<file path="src/rtl/pc_sequencer.sv">
// ---------------------------------------------------------------------------
// pc_sequencer
// Program-counter sequencer for the single-cycle core. It holds the PC and
// picks the next PC from one of these sources: sequential, jump, branch,
// call, or return. Calls and returns go through a small circular
// return-address stack. The PC freezes while either cache is busy. The block
// boots into RUN one edge after reset, and it halts permanently on HALT.
//
// Ports
//   i_clk          clock, all state changes on the rising edge
//   i_rst_n        asynchronous active-low reset
//   i_ibusywait    instruction cache not ready
//   i_dbusywait    data cache not ready
//   i_jump         unconditional PC-relative jump
//   i_branch       conditional branch
//   i_branch_ne    with i_branch: 1 = branch-if-not-equal, 0 = branch-if-equal
//   i_zero         ALU zero flag
//   i_call         jump to target and push the return address
//   i_ret          return to the popped stack address
//   i_halt         enter HALTED after this cycle's PC update
//   i_offset       signed offset, counted in instructions
//   o_pc           current instruction address
//   o_pc_plus      o_pc + INSTR_BYTES
//   o_iread        fetch request
//   o_instr_valid  fetched instruction usable this cycle
//   o_taken        previous PC update was a redirect
//   o_ras_count    number of valid stack entries
//   o_ras_err      sticky flag: a return was seen on an empty stack
//
// state    | meaning
// ---------+------------------------------------------------
// ST_BOOT  | out of reset, PC held, no fetch; RUN on next edge
// ST_RUN   | fetching and sequencing
// ST_HALT  | frozen until reset
// ---------------------------------------------------------------------------
module pc_sequencer #(
    parameter int                   PC_WIDTH     = 32,
    parameter int                   OFFSET_WIDTH = 8,
    parameter int                   INSTR_BYTES  = 4,
    parameter logic [PC_WIDTH-1:0]  RESET_VECTOR = '0,
    parameter int                   RAS_DEPTH    = 4
) (
    input  logic                              i_clk,
    input  logic                              i_rst_n,
    input  logic                              i_ibusywait,
    input  logic                              i_dbusywait,
    input  logic                              i_jump,
    input  logic                              i_branch,
    input  logic                              i_branch_ne,
    input  logic                              i_zero,
    input  logic                              i_call,
    input  logic                              i_ret,
    input  logic                              i_halt,
    input  logic [OFFSET_WIDTH-1:0]           i_offset,
    output logic [PC_WIDTH-1:0]               o_pc,
    output logic [PC_WIDTH-1:0]               o_pc_plus,
    output logic                              o_iread,
    output logic                              o_instr_valid,
    output logic                              o_taken,
    output logic [$clog2(RAS_DEPTH+1)-1:0]    o_ras_count,
    output logic                              o_ras_err
);

    localparam int SHIFT = $clog2(INSTR_BYTES);
    localparam int CW    = $clog2(RAS_DEPTH + 1);
    localparam int PW    = (RAS_DEPTH > 1) ? $clog2(RAS_DEPTH) : 1;

    localparam logic [PW-1:0] PTR_LAST = PW'(RAS_DEPTH - 1);
    localparam logic [CW-1:0] CNT_FULL = CW'(RAS_DEPTH);

    localparam logic [1:0] ST_BOOT = 2'd0;
    localparam logic [1:0] ST_RUN  = 2'd1;
    localparam logic [1:0] ST_HALT = 2'd2;

    logic [1:0]          r_state;
    logic [PC_WIDTH-1:0] r_pc;
    logic                r_taken;
    logic [CW-1:0]       r_ras_count;
    logic                r_ras_err;
    logic [PW-1:0]       r_ras_ptr;
    logic [PC_WIDTH-1:0] r_ras [RAS_DEPTH];

    logic [1:0]          w_state_nxt;
    logic [PC_WIDTH-1:0] w_pc_nxt;
    logic                w_taken_nxt;
    logic [CW-1:0]       w_ras_count_nxt;
    logic                w_ras_err_nxt;
    logic [PW-1:0]       w_ras_ptr_nxt;
    logic                w_ras_we;
    logic [PW-1:0]       w_ras_waddr;

    logic                w_stall;
    logic [PC_WIDTH-1:0] w_pc_plus;
    logic [PC_WIDTH-1:0] w_off_sx;
    logic [PC_WIDTH-1:0] w_target;
    logic                w_br_taken;
    logic [PW-1:0]       w_ptr_inc;
    logic [PW-1:0]       w_ptr_dec;
    logic [PC_WIDTH-1:0] w_ras_top;
    logic                w_ras_empty;

    assign w_stall     = i_ibusywait | i_dbusywait;
    assign w_pc_plus   = r_pc + PC_WIDTH'(INSTR_BYTES);
    assign w_off_sx    = {{(PC_WIDTH-OFFSET_WIDTH){i_offset[OFFSET_WIDTH-1]}}, i_offset};
    assign w_target    = w_pc_plus + (w_off_sx << SHIFT);
    assign w_br_taken  = i_branch & (i_zero ^ i_branch_ne);

    // r_ras_ptr is the next slot to write. The top of the stack is the slot
    // just below it.
    assign w_ptr_inc   = (r_ras_ptr == PTR_LAST) ? '0 : r_ras_ptr + 1'b1;
    assign w_ptr_dec   = (r_ras_ptr == '0) ? PTR_LAST : r_ras_ptr - 1'b1;
    assign w_ras_top   = r_ras[w_ptr_dec];
    assign w_ras_empty = (r_ras_count == '0);

    always_comb begin
        w_state_nxt     = r_state;
        w_pc_nxt        = r_pc;
        w_taken_nxt     = 1'b0;
        w_ras_count_nxt = r_ras_count;
        w_ras_err_nxt   = r_ras_err;
        w_ras_ptr_nxt   = r_ras_ptr;
        w_ras_we        = 1'b0;
        w_ras_waddr     = r_ras_ptr;

        case (r_state)
            ST_BOOT: w_state_nxt = ST_RUN;
            ST_RUN: begin
                if (!w_stall) begin
                    if (i_halt) w_state_nxt = ST_HALT;
                    if (i_ret) begin
                        if (w_ras_empty) begin
                            w_pc_nxt      = w_pc_plus;
                            w_ras_err_nxt = 1'b1;
                        end else begin
                            w_pc_nxt    = w_ras_top;
                            w_taken_nxt = 1'b1;
                        end
                        if (i_call) begin
                            // Call and return in the same cycle: the top entry
                            // is swapped in place. On an empty stack this acts
                            // as a plain push.
                            w_ras_we = 1'b1;
                            if (w_ras_empty) begin
                                w_ras_ptr_nxt   = w_ptr_inc;
                                w_ras_count_nxt = CW'(1);
                            end else begin
                                w_ras_waddr = w_ptr_dec;
                            end
                        end else if (!w_ras_empty) begin
                            w_ras_ptr_nxt   = w_ptr_dec;
                            w_ras_count_nxt = r_ras_count - 1'b1;
                        end
                    end else if (i_call) begin
                        w_pc_nxt      = w_target;
                        w_taken_nxt   = 1'b1;
                        w_ras_we      = 1'b1;
                        w_ras_ptr_nxt = w_ptr_inc;
                        // A full stack overwrites its oldest entry, so the
                        // count stops at the depth.
                        if (r_ras_count != CNT_FULL)
                            w_ras_count_nxt = r_ras_count + 1'b1;
                    end else if (i_jump || w_br_taken) begin
                        w_pc_nxt    = w_target;
                        w_taken_nxt = 1'b1;
                    end else begin
                        w_pc_nxt = w_pc_plus;
                    end
                end
            end
            ST_HALT: w_state_nxt = ST_HALT;
            default: w_state_nxt = ST_BOOT;
        endcase
    end

    always_ff @(posedge i_clk or negedge i_rst_n) begin
        if (!i_rst_n) begin
            r_state     <= ST_BOOT;
            r_pc        <= RESET_VECTOR;
            r_taken     <= 1'b0;
            r_ras_count <= '0;
            r_ras_err   <= 1'b0;
            r_ras_ptr   <= '0;
        end else begin
            r_state     <= w_state_nxt;
            r_pc        <= w_pc_nxt;
            r_taken     <= w_taken_nxt;
            r_ras_count <= w_ras_count_nxt;
            r_ras_err   <= w_ras_err_nxt;
            r_ras_ptr   <= w_ras_ptr_nxt;
        end
    end

    // Stack storage has no reset. A zero count makes any stale contents
    // unreachable.
    always_ff @(posedge i_clk) begin
        if (w_ras_we) r_ras[w_ras_waddr] <= w_pc_plus;
    end

    assign o_pc          = r_pc;
    assign o_pc_plus     = w_pc_plus;
    assign o_iread       = (r_state == ST_RUN);
    assign o_instr_valid = (r_state == ST_RUN) & ~i_ibusywait;
    assign o_taken       = r_taken;
    assign o_ras_count   = r_ras_count;
    assign o_ras_err     = r_ras_err;

endmodule
</file>
<file path="config.mk">
export PLATFORM = ihp-sg13g2
export DESIGN_NAME = pc_sequencer
export DESIGN_NICKNAME = d
export VERILOG_FILES = /design/src/rtl/pc_sequencer.sv
export SDC_FILE = /design/constraint.sdc
export NUM_CORES = 1
export LEC_CHECK = 0
export ABC_AREA = 1
export BUFFER_PORTS_ARGS = -buffer_cell sg13g2_buf_2
export CORE_MARGIN = 25
export CORE_UTILIZATION = 40
export DETAILED_ROUTE_END_ITERATION = 8
export GPL_TIMING_DRIVEN = 0
export PLACE_DENSITY = 0.62
export SLEW_MARGIN = 10
export SYNTH_ARGS = -nofsm -noshare
export SYNTH_HDL_FRONTEND = slang
export SYNTH_SLANG_ARGS = --single-unit
</file>
<file path="constraint.sdc">
create_clock -name i_clk -period 4.3 [get_ports i_clk]
set_input_delay 0.215 -clock i_clk [delete_from_list [all_inputs] [get_ports i_clk]]
set_output_delay 0.215 -clock i_clk [all_outputs]
set_load 0.05 [all_outputs]
</file>
Word-level counts from Yosys, hierarchy flattened --
Memories as Yosys holds them, arrays and structs flattened. Index checks and enable logic that the tools add are counted.
Operators by class: multipliers 0, $add $sub $neg 6, shifts and indexed selects 0, eq/ne operators 8, reduce and logical (&&, ||, !) cells 11, multiplexer cells 35, bitwise gates (word level) 6, $lt $le $gt $ge 0, div/mod/pow operators 0
Operator list (number):
- $mux 32 | 4
- $add 32x3->32 const B | 1
- $add 32x32->32 | 1
- $mux 2 | 13
- $mux 3 | 6
- $mux 1 | 11
- $reduce_and 4->1 | 2
- $ne 2x2->1 const B | 3
- $pmux 2 s3 | 1
- $reduce_and 6->1 | 1
- $eq 2x2->1 const B | 2
- $logic_not 2->1 | 2
- $reduce_and 2->1 | 2
- $reduce_bool 2->1 | 2
- $add 3x1->3 const B | 1
- $logic_not 3->1 | 1
- $ne 3x2->1 const B | 1
- $ne 3x3->1 const B | 1
- $sub 3x1->3 const B | 1
- $add 2x1->2 const B | 1
- $and 1x1->1 | 2
- $eq 2x1->1 const B | 1
- $not 1->1 | 2
- $sub 2x1->2 const B | 1
- 3 further kinds | 3
Word-level totals: output and inout bits 71, memories kept 1, register bits after elaboration 41, bits in latches 0, memory bits (read-only) 0, bits in writable memories 128, input port bits 19
Memory list:
- r_ras | words 4, bits a word 32, rd ports 1, clocked after Yosys merged registers in 0, write ports 1, line 81 | logic [PC_WIDTH-1:0] r_ras [RAS_DEPTH];

Depth between registers and ports, before layout --
Gate-level depths: netlist of the first run.
word-level depth 8, depth in mapped cells 38, depth with buffers taken out 38

Worst setup path after synthesis of the first run --
No wires, ideal clock.
path type register to register, start reg r_pc[3], in the netlist o_pc[3], end reg r_pc[31], in the netlist o_pc[31], setup time 124 ps, arrival time 3226 ps, cell stages (with the launch flop) 36, setup slack 949 ps, period minus slack after synthesis 3351 ps, cell sequence dfrbpq_1 > nand3_1 > nor2_2 > nand3_1 > nand2b_1 > inv_2 > nand3_1 > nor2_2 > nand2_2 > nor2_2 > nand2_2 > nor2_2 > nand2_2 > nor2_2 > nand2_2 > nor2_2 > nand2_2 > nor2_2 > nand3_1 > nor2_2 > nand2_2 > nor2_1 > inv_2 > nor2_2 > inv_2 > nand2_1 > nand2_2 > inv_1 > nor2_1 > nor2_1 > nand3_1 > nand3_1 > nand2_1 > nand2_1 > nand3_1 > a21oi_1
On the way: cells in the longest elaborated chain, start to end 5
RTL lines:
- start, declared | line 76 | logic [PC_WIDTH-1:0] r_pc;
- start signal, assigned | line 185 | r_pc <= w_pc_nxt;
- $add 32x3->32 * | line 103 | assign w_pc_plus = r_pc + PC_WIDTH'(INSTR_BYTES);
- via o_pc_plus[28] | line 56 | output logic [PC_WIDTH-1:0] o_pc_plus,
- $add 32x32->32 * | line 105 | assign w_target = w_pc_plus + (w_off_sx << SHIFT);
- $mux 32 | line 162 | end else if (i_jump || w_br_taken) begin
- $mux 32 * | line 153 | end else if (i_call) begin
- $mux 32 * | line 130 | if (i_ret) begin
The timed path passes the listed nets; every way through them passes the cells marked *. A chain may end at the register's enable or synchronous reset.

Worst setup path after layout of the first run --
start reg r_pc[4], in the netlist o_pc[4], end out o_pc_plus[31]
On the way: cells in the longest elaborated chain, start to end 1
RTL lines (line):
- $add 32x3->32 | 103
- end, declared | 56
No other way between the ends.

==> results of run 1 <==
==> per-layer routing <==
layer | part of all wire, % | wire [um] | vias up | global-route usage, %
Metal5 | 0.41 | 206 | - | 0
Metal1 | - | - | 4732 | -
Metal2 | 46 | 23200 | 4464 | 23.2
Metal3 | 47 | 23400 | 342 | 17.2
Metal4 | 6.2 | 3080 | 15 | 0.443
==> critical path, delay by kind of cell (launching register included) <==
family,cells,cell delay (ns)
simple gates,26,2.41
buf+inv,9,0.62
flops,1,0.20
==> repair_timing <==
item	in CTS	in global routing
setup buffers	0	7
hold buffers	0	0
setup endpoints to repair	0	7
gates resized for setup	0	3
==> layout make-up <==
cell class	instances	area share, %
Tie cell	128	4.45
Clock buffer	49	7.20
Clock inverter	9	0.235
Multi-Input combinational cell	836	35.8
Inverter	143	3.77
Sequential cell	169	39.6
Timing Repair Buffer	163	6.50
Buffer	67	2.38
==> worst min path at each step <==
stage                      startpoint  slack (ns)                      to  cells after the start
3_5_place_dp    r_ras[1][7]$_DFFE_PP_        0.28   r_ras[1][7]$_DFFE_PP_                      2
2_1_floorplan  r_state[1]$_DFFE_PN0P_        0.26  r_state[0]$_DFFE_PN0P_                      1
3_3_place_gp    r_ras[0][9]$_DFFE_PP_        0.28   r_ras[0][9]$_DFFE_PP_                      2
6_report                       i_halt        0.07  r_state[0]$_DFFE_PN0P_                      4
4_1_cts                        i_halt        0.04  r_state[0]$_DFFE_PN0P_                      4
5_1_grt                        i_halt        0.05  r_state[0]$_DFFE_PN0P_                      4
==> cells by family after synthesis <==
group,share of synthesized area [%]
AOI/OAI and AO/OA,21.0
buffers and inverters,7.54
and+or+nand+nor,20.0
DFF,48.6
xor gates and xnor gates,2.72
other,0.0426
muxes,0.213
==> state kept, by name, indices dropped and copies added, names as in the netlist <==
name,count
r_ras_ptr,2
o_ras_err,1
o_pc,32
r_state,2
r_ras,128
o_ras_count,3
o_taken,1
==> power by group through the flow <==
stage / logic [mW] / registers (mW) / clock network [mW]
finish: 3.05 / 3.41 / 1.66
global route: 3.36 / 3.46 / 1.73
CTS: 3.02 / 3.40 / 1.66
detailed placement: 3.00 / 3.42 / 0
global placement: 2.89 / 3.40 / 0
floorplan: 1.81 / 3.60 / 0
==> placed cells by master (no fill, tap or decap) <==
| master | instances |
|---|---|
| nor2_1 | 171 |
| dfrbpq_1 | 168 |
| a21oi_1 | 164 |
| nand2_1 | 163 |
| inv_1 | 147 |
| buf_1 | 137 |
| tiehi | 128 |
| o21ai_1 | 119 |
| buf_2 | 90 |
| a22oi_1 | 55 |
| nand3_1 | 36 |
| buf_8 | 33 |
| xnor2_1 | 30 |
| a221oi_1 | 22 |
| nand2b_1 | 19 |
| buf_16 | 16 |
| nand2_2 | 15 |
| nor2_2 | 10 |
| nor2b_1 | 8 |
| a21o_1 | 7 |
| inv_2 | 5 |
| nand3b_1 | 4 |
| buf_4 | 3 |
| nor3_1 | 3 |
| and2_1 | 3 |
| mux2_1 | 2 |
| xor2_1 | 2 |
| nand2b_2 | 1 |
| nand4_1 | 1 |
| or2_1 | 1 |
| dfrbpq_2 | 1 |
==> metrics by stage <==
step / utilization [%] / total power, mW
after floorplan: - / 5.41
after global placement: 44.7 / 6.29
after detailed placement: 45.8 / 6.42
after CTS: 49.5 / 8.09
after global routing: 49.7 / 8.56
final: 49.7 / 8.12
==> run_results.csv, run 1 <==
group,metric,value,unit
sta,relSlewSlack,85.9,%
setup_path,reg2regPathDepth,36,
setup_path,startpoint,"o_pc[4]$_DFFE_PN0P_",
logic_synthesis,synth_seq_area_share,48.6,%
setup_path,crit_path_end_kind,"primary output",
layout,nFillCells,2541,
status,violations,"fanout limit",
setup_path,worst_setup_path_start_kind,"register",
setup_path,crit_type,"reg -> out",
sta,finClkSkew,0.00777,ns
placement,io_buffers,89,
grt,grt_pass1_vias,9526,
placement,dp_hpwl,38300,um
logic_synthesis,yosys_warnings,1,
layout,multi_input_area,7480,um2
drt,drc,0,
clock_network,cts-root-buf,"buf_8",
sta,worstMarginPinSlew,0.353,ns
die,well_tap_count,0,
sta,fin_crit,3.84,ns
power_and_ir_drop,power.switching,2.97,mW
setup_path,max_stage_delay,0.20,ns
logic_synthesis,synth_area_leaders,"dfrbpq_1 (49%), a21oi_1 (8.7%), nor2_1 (7.3%)",
layout,nNetsFinal,1576,
clock_network,h-tree-depth,5,
sta,report.final.slew_viol_count,0,
logic_synthesis,ys_ff_latch,169,
sta,setup_viol,0,
grt,track_usage,10.0,%
die,start_util,40.6,%
drt,num_vias,9553,
placement,dp_cells,1499,
power_and_ir_drop,clockPowerShare,20.5,%
grt,antenna_found_initial,0,
die,core_area,42000,um2
die,core.rowCount,54,
setup_path,slowest_stage,"dfrbpq_1",
placement,gp_congestion,0.516,
sta,finalHoldViolations,0,
drt,wl_per_cell,31.9,um
grt,grt_max_degree,17,
grt,grt_pass1_wl,72600,um
layout,insertedDiodeCount,0,
run,drv_cap,0,
layout,seq_area,8280,um2
sta,fmax,0.260,GHz
layout,area_growth,22.5,%
sta,period_share,89.3,%
layout,drive_above_1_share,11.1,%
power_and_ir_drop,seq_power_share,42.0,%
sta,drv_fanout,1,
grt,grt_overflow,0,
clock_network,cts_buffer_depth,3,
sta,setup_slack,0.460,ns
die,die_h,256,um
setup_path,crit_top_cell,"nor2_2",
setup_path,critPathRequiredTime,4.09,ns
logic_synthesis,synth_top_area_cell,"dfrbpq_1",
setup_path,r2r_slack,0.54,ns
clock_network,numCtsBuffers,49,
logic_synthesis,synthTopCellsByCount,"nor2_1 (171), dfrbpq_1 (169), a21oi_1 (164)",
drt,wl,49800,um
logic_synthesis,synth.most_common_cell,"nor2_1",
clock_network,path_clk_slew,0.03,ns
sta,setup_tns,0,ns
logic_synthesis,synth_cell_type_count,27,
die,dieArea,65800,um2
clock_network,insertion_delay,0.38,ns
power_and_ir_drop,ir_drop,5.54,mV
logic_synthesis,netlist_area,17000,um2
die,die_x,256,um
sta,hold_ws,0.0680,ns
die,ios,90,
status,status,"complete, but fails checks",
clock_network,tritoncts,"done",
layout,fin_area,20900,um2
setup_path,r2r_start,"o_pc[4]$_DFFE_PN0P_",
setup_path,worstPathMaxFanout,4,
power_and_ir_drop,pwr-share-comb,37.5,%
drt,drt-initial-drc-count,628,
setup_path,arrival,3.63,ns
placement,dpl_cell_area,19300,um2
logic_synthesis,syn_avg_cell_area,14.0,um2
worst_hold_path,hold_path_class,"in -> reg",
logic_synthesis,synth_top_cell_area_share,48.6,%
power_and_ir_drop,netSwitchingFraction,36.6,%
layout,instances_no_fill,1564,
clock_network,cts_sinks,169,
power_and_ir_drop,power_leakage,1420,nW
power_and_ir_drop,p_int,5.15,mW
logic_synthesis,yosys_most_used_dff,"dfrbpq_1",
drt,drt_first_pass_iters,5,
logic_synthesis,synthCells,1216,
setup_path,crit_path_end,"o_pc_plus[31]",
drt,drtAntennaViolNets,0,
placement,post-place-ws,0.310,ns
drt,via_per_inst,6.11,
power_and_ir_drop,power_density,389,nW/um2
setup_path,r2r-end,"o_pc[31]$_DFFE_PN0P_",
(Power assumes the default switching activity.)
==> run 2, diff against run 1 <==
==> constraint.sdc (replaced) <==
create_clock -name i_clk -period 4.3 [get_ports i_clk]
set_input_delay 0.215 -clock i_clk [delete_from_list [all_inputs] [get_ports i_clk]]
set_output_delay 0.215 -clock i_clk [all_outputs]
set_load 0.1 [all_outputs]
==> run_results.csv, run 2 (synthesized netlist as in run 1, its figures left out) <==
group,metric,value,unit
clock_network,cts_buffer_depth,3,
sta,setup_tns,0,ns
drt,wl_metal4,2880,um
layout,nNetsFinal,1576,
drt,drt_first_pass_iters,4,
placement,dp_hpwl,38300,um
clock_network,tritoncts,"done",
setup_path,critPathBufInv,9,
run,drv_cap,0,
die,die_h,256,um
drt,wl_per_cell,31.9,um
die,well_tap_count,0,
status,status,"complete, but fails checks",
grt,grt_max_degree,17,
clock_network,cts-root-buf,"buf_8",
die,start_util,40.6,%
drt,drt-initial-drc-count,631,
layout,max_flop_register,"r_ras",
layout,insertedDiodeCount,0,
sta,setup_viol,0,
layout,mostFrequentLayoutCells,"nor2_1 (170), dfrbpq_1 (168), a21oi_1 (164), nand2_1 (163), inv_1 (147)",
sta,worstMarginPinSlew,0.371,ns
grt,grt_overflow,0,
drt,num_vias,9555,
clock_network,postCtsHoldBufs,0,
power_and_ir_drop,finalPower,8.71,mW
setup_path,crit_path_end_kind,"primary output",
die,die_x,256,um
clock_network,insertion_delay,0.38,ns
status,violations,"fanout limit",
sta,period_share,89.4,%
power_and_ir_drop,power_density,417,nW/um2
drt,drtAntennaViolNets,0,
sta,drv_fanout,1,
placement,io_buffers,89,
die,dieArea,65800,um2
setup_path,critPathRequiredTime,4.09,ns
die,ios,90,
grt,antenna_found_initial,0,
clock_network,numCtsBuffers,49,
setup_path,slowest_stage,"dfrbpq_1",
drt,route.metal3.wl,23400,um
placement,gp_congestion,0.516,
sta,report.final.slew_viol_count,0,
setup_path,crit_family,"simple AND/OR/NAND/NOR gates",
layout,area_growth,22.6,%
sta,hold_ws,0.0646,ns
sta,fin_crit,3.84,ns
grt,track_usage,10.0,%
power_and_ir_drop,ir_drop,6.39,mV
sta,finalHoldViolations,0,
sta,finClkSkew,0.00799,ns
clock_network,h-tree-depth,5,
grt,grt_pass1_vias,9526,
worst_hold_path,hold_path_class,"in -> reg",
layout,instances_no_fill,1564,
setup_path,arrival,3.63,ns
setup_path,worstPathMaxFanout,4,
power_and_ir_drop,power_leakage,1420,nW
setup_path,crit_top_cell,"nor2_2",
sta,relSlewSlack,85.2,%
die,core.rowCount,54,
clock_network,cts_sinks,169,
setup_path,max_stage_delay,0.20,ns
layout,final_common_cell,"nor2_1",
setup_path,worst_setup_path_start_kind,"register",
clock_network,path_clk_slew,0.03,ns
placement,dpl_cell_area,19300,um2
setup_path,crit_type,"reg -> out",
layout,fin_area,20900,um2
layout,drive_above_1_share,11.2,%
sta,fmax,0.260,GHz
placement,dp_cells,1499,
die,core_area,42000,um2
drt,drc,0,
layout,largest_reg_flops,128,
drt,metal2_length,23400,um
drt,wl,49800,um
sta,rsz0062_at_grt,"no",
grt,grt_pass1_wl,72600,um
drt,via_per_inst,6.11,
==> run 2: cell types whose count changed in the layout (fill, tap and decap cells not counted) <==
cell | previous run | this run
buf_8 | 33 | 34
nor2_2 | 10 | 11
buf_2 | 90 | 89
nor2_1 | 171 | 170
==> run 2: per-layer routing <==
metal,GRT usage (%),share of wire (%)
Metal2,23.2,47
Metal3,17.2,47
Metal4,0.443,5.8
Metal5,0,0.20
==> run 2: worst paths after layout <==
check,startpoint,to,slack [ns],cells after the start
min,i_halt,r_state[0]$_DFFE_PN0P_,0.06,4
min in group asynchronous,i_rst_n,o_pc[30]$_DFFE_PN0P_,0.19,2
max in group asynchronous,i_rst_n,o_pc[7]$_DFFE_PN0P_,3.65,3
min reg2reg,r_state[1]$_DFFE_PN0P_,r_state[0]$_DFFE_PN0P_,0.29,1
max reg2reg,o_pc[4]$_DFFE_PN0P_,o_pc[31]$_DFFE_PN0P_,0.49,36
max,o_pc[4]$_DFFE_PN0P_,o_pc_plus[31],0.46,35
==> run 2: timing repair <==
item                                    in CTS  in global routing
setup buffers                                0                  7
gates resized for setup                      0                  6
endpoints found under the setup margin       0                  8
==> run 2: tightest hold or removal path, delay by kind of cell <==
| kind | cells | cell delay (ns) |
|---|---|---|
| buffers and inverters | 2 | 0.08 |
| and+or+nand+nor | 1 | 0.05 |
| AOI/OAI and AO/OA | 1 | 0.06 |
==> run 2: area by class of cell <==
type                    count  area [um2]
multi-input cells         836        7490
repair buffers            163        1370
inverters                 143         787
flip-flops and latches    169        8280
fillers                  2540       21100
clock buffers              49        1500
plain buffers              67         497
clock inverters             9        49.0
tie cells                 128         929
==> run 2: power by group <==
group	internal, mW	total [mW]	switching [mW]
clock	1.11	1.67	0.554
sequential	3.14	3.41	0.273
combinational	0.909	3.64	2.73
total	5.15	8.71	3.56
==> run 2: metrics by stage <==
stage                     setup slack (ns)  utilization [%]
final                                0.457             49.7
after CTS                           0.0197             49.5
after floorplan                      0.499                -
after detailed placement             0.310             45.8
after global routing               0.00686             49.7
after global placement               0.503             44.7
==> run 3, diff against run 2 <==
- ABC_AREA: 1 -> default
- CAP_MARGIN: default -> 25
==> run_results.csv, run 3 <==
group,metric,value,unit
status,status,"complete, but fails checks",
status,violations,"fanout limit",
setup_path,arrival,3.12,ns
run,drv_cap,0,
die,well_tap_count,0,
clock_network,tritoncts,"done",
clock_network,numCtsBuffers,49,
logic_synthesis,synth_top_cell_area_share,45.0,%
setup_path,slowest_stage,"nor4_2",
clock_network,h-tree-depth,5,
layout,area_growth,20.7,%
layout,largest_reg_flops,128,
drt,drc,0,
sta,fin_crit,3.34,ns
layout,insertedDiodeCount,0,
logic_synthesis,syn_avg_cell_area,16.0,um2
logic_synthesis,synth.most_common_cell,"dfrbpq_1",
clock_network,path_clk_slew,0.03,ns
layout,nNetsFinal,1510,
setup_path,cp_cell_sequence,"buf_8 > buf_1 > and4_1 > buf_8 > nand4_1 > buf_4 > buf_1 > nor4_2 > nand4_1 > buf_1 > or2_1 > xor2_1 > inv_1 > buf_2",
sta,finalHoldViolations,0,
clock_network,cts-root-buf,"buf_8",
worst_hold_path,worstHoldStart,"i_halt",
logic_synthesis,synthTopCellsByCount,"dfrbpq_1 (169), nor2_1 (138), a21oi_1 (134)",
logic_synthesis,synth_seq_area_share,45.0,%
layout,mostFrequentLayoutCells,"buf_1 (173), dfrbpq_1 (169), nor2_1 (138), a21oi_1 (134), tiehi (128)",
worst_hold_path,hold_path_class,"in -> reg",
die,die_x,264,um
drt,drt-initial-drc-count,752,
power_and_ir_drop,power_density,383,nW/um2
setup_path,worstPathMaxFanout,8,
setup_path,r2r_start,"o_pc[4]$_DFFE_PN0P_",
grt,grt_max_degree,17,
grt,grt_pass1_vias,9660,
clock_network,cts_buffer_depth,3,
drt,drt_first_pass_iters,5,
placement,post-place-ws,1.28,ns
sta,period_share,77.6,%
die,dieArea,69900,um2
clock_network,cts_sinks,169,
die,die_h,264,um
logic_synthesis,synth_cell_type_count,35,
layout,final_common_cell,"buf_1",
setup_path,reg2regPathDepth,16,
sta,hold_ws,0.0443,ns
layout,max_flop_register,"r_ras",
setup_path,critPathRequiredTime,4.09,ns
logic_synthesis,synth_top_area_cell,"dfrbpq_1",
placement,io_buffers,83,
logic_synthesis,ys_ff_latch,169,
placement,dp_cells,1440,
placement,dpl_cell_area,20600,um2
sta,rsz0062_at_grt,"no",
setup_path,r2r-end,"o_pc[29]$_DFFE_PN0P_",
placement,gp_congestion,0.516,
logic_synthesis,yosys_warnings,1,
grt,grt_overflow,0,
worst_hold_path,hold_depth,3,
clock_network,cts_resized,0,
drt,wl,52700,um
sta,setup_viol,0,
grt,antenna_found_initial,0,
layout,instances_no_fill,1498,
power_and_ir_drop,power_leakage,1550,nW
sta,fmax,0.300,GHz
sta,finClkSkew,0.00959,ns
layout,fin_area,22200,um2
die,core.rowCount,56,
drt,wl_per_cell,35.2,um
setup_path,crit_path_end_kind,"primary output",
grt,track_usage,9.91,%
drt,drtAntennaViolNets,0,
die,ios,90,
clock_network,cts_setup_buffers,0,
worst_hold_path,hold-path-endpoint,"r_state[1]$_DFFE_PN0P_",
power_and_ir_drop,ir_drop,10.3,mV
die,start_util,40.7,%
sta,relSlewSlack,77.8,%
sta,drv_fanout,1,
drt,metal2_length,25300,um
clock_network,postCtsHoldBufs,0,
sta,worstMarginPinSlew,0.557,ns
setup_path,crit_top_cell,"buf_1",
setup_path,worst_setup_path_start_kind,"register",
logic_synthesis,synth_area_leaders,"dfrbpq_1 (45%), mux4_1 (6.6%), a21oi_1 (6.6%)",
layout,drive_above_1_share,10.4,%
setup_path,max_stage_delay,0.36,ns
drt,route.metal3.wl,24300,um
drt,via_per_inst,6.58,
logic_synthesis,synthCells,1151,
drt,num_vias,9861,
sta,report.final.slew_viol_count,0,
setup_path,crit_type,"reg -> out",
setup_path,r2r_slack,1.16,ns
sta,setup_tns,0,ns
placement,dp_hpwl,41000,um
logic_synthesis,netlist_area,18400,um2
sta,setup_slack,0.965,ns
die,core_area,45200,um2
grt,grt_pass1_wl,76100,um
clock_network,insertion_delay,0.38,ns
logic_synthesis,yosys_most_used_dff,"dfrbpq_1",
drt,wl_metal4,3090,um
## run 3: stage by stage
| stage | power, mW | utilization (%) |
|---|---|---|
| finish | 8.51 | 49.1 |
| detailed placement | 6.84 | 45.7 |
| floorplan | 5.85 | - |
| global route | 8.88 | 49.1 |
| CTS | 8.51 | 49.1 |
| global placement | 6.73 | 44.4 |
## run 3: layout make-up
cell class / instances / area (um2)
fillers: 2674 / 23000
multi-input cells: 818 / 8930
flip-flops and latches: 169 / 8280
clock buffers: 49 / 1500
repair buffers: 162 / 1330
tie cells: 128 / 929
plain buffers: 107 / 875
inverters: 56 / 314
clock inverters: 9 / 49.0
## run 3: how the worst max path moves through the flow
stage | startpoint | end | slack [ns] | cells past startpoint
5_1_grt | o_pc[4]$_DFFE_PN0P_ | o_pc_plus[31] | 0.79 | 14
6_report | o_pc[4]$_DFFE_PN0P_ | o_pc_plus[31] | 0.96 | 14
3_3_place_gp | r_ras_ptr[1]$_DFFE_PN0P_ | o_pc[28]$_DFFE_PN0P_ | 1.62 | 7
2_1_floorplan | o_pc[2]$_DFFE_PN0P_ | o_pc[30]$_DFFE_PN0P_ | 1.44 | 15
4_1_cts | o_pc[4]$_DFFE_PN0P_ | o_pc_plus[31] | 1.02 | 14
3_5_place_dp | o_pc[4]$_DFFE_PN0P_ | o_pc[29]$_DFFE_PN0P_ | 1.28 | 16
## run 3: critical path, delay by kind of cell (launching register included)
| kind | cells | cell delay (ns) |
|---|---|---|
| buf+inv | 8 | 1.25 |
| flops | 1 | 0.19 |
| xor+xnor | 1 | 0.24 |
| simple gates | 5 | 1.04 |
## run 3: layer usage
metal	vias up	GRT usage (%)	share of wire (%)
Metal2	4656	23.7	48
Metal5	-	0.0645	0.19
Metal3	430	16.3	46
Metal4	6	0.355	5.9
Metal1	4769	-	-
## run 3: kinds of logic (layout without fill, tap and decap cells)
group | after synthesis | after routing | share of synthesized area [%]
compound gates | 285 | 285 | 15.2
xor+xnor | 48 | 48 | 3.79
buf+inv | 163 | 383 | 6.46
flops | 169 | 169 | 45.0
mux | 61 | 61 | 9.49
other cells | 1 | 128 | 0.0394
simple gates | 424 | 424 | 20.0
## run 3: power by group
part | internal, mW | switching, mW
Clock | 1.11 | 0.553
Sequential | 3.06 | 0.265
Combinational | 1.10 | 2.42
Total | 5.28 | 3.24
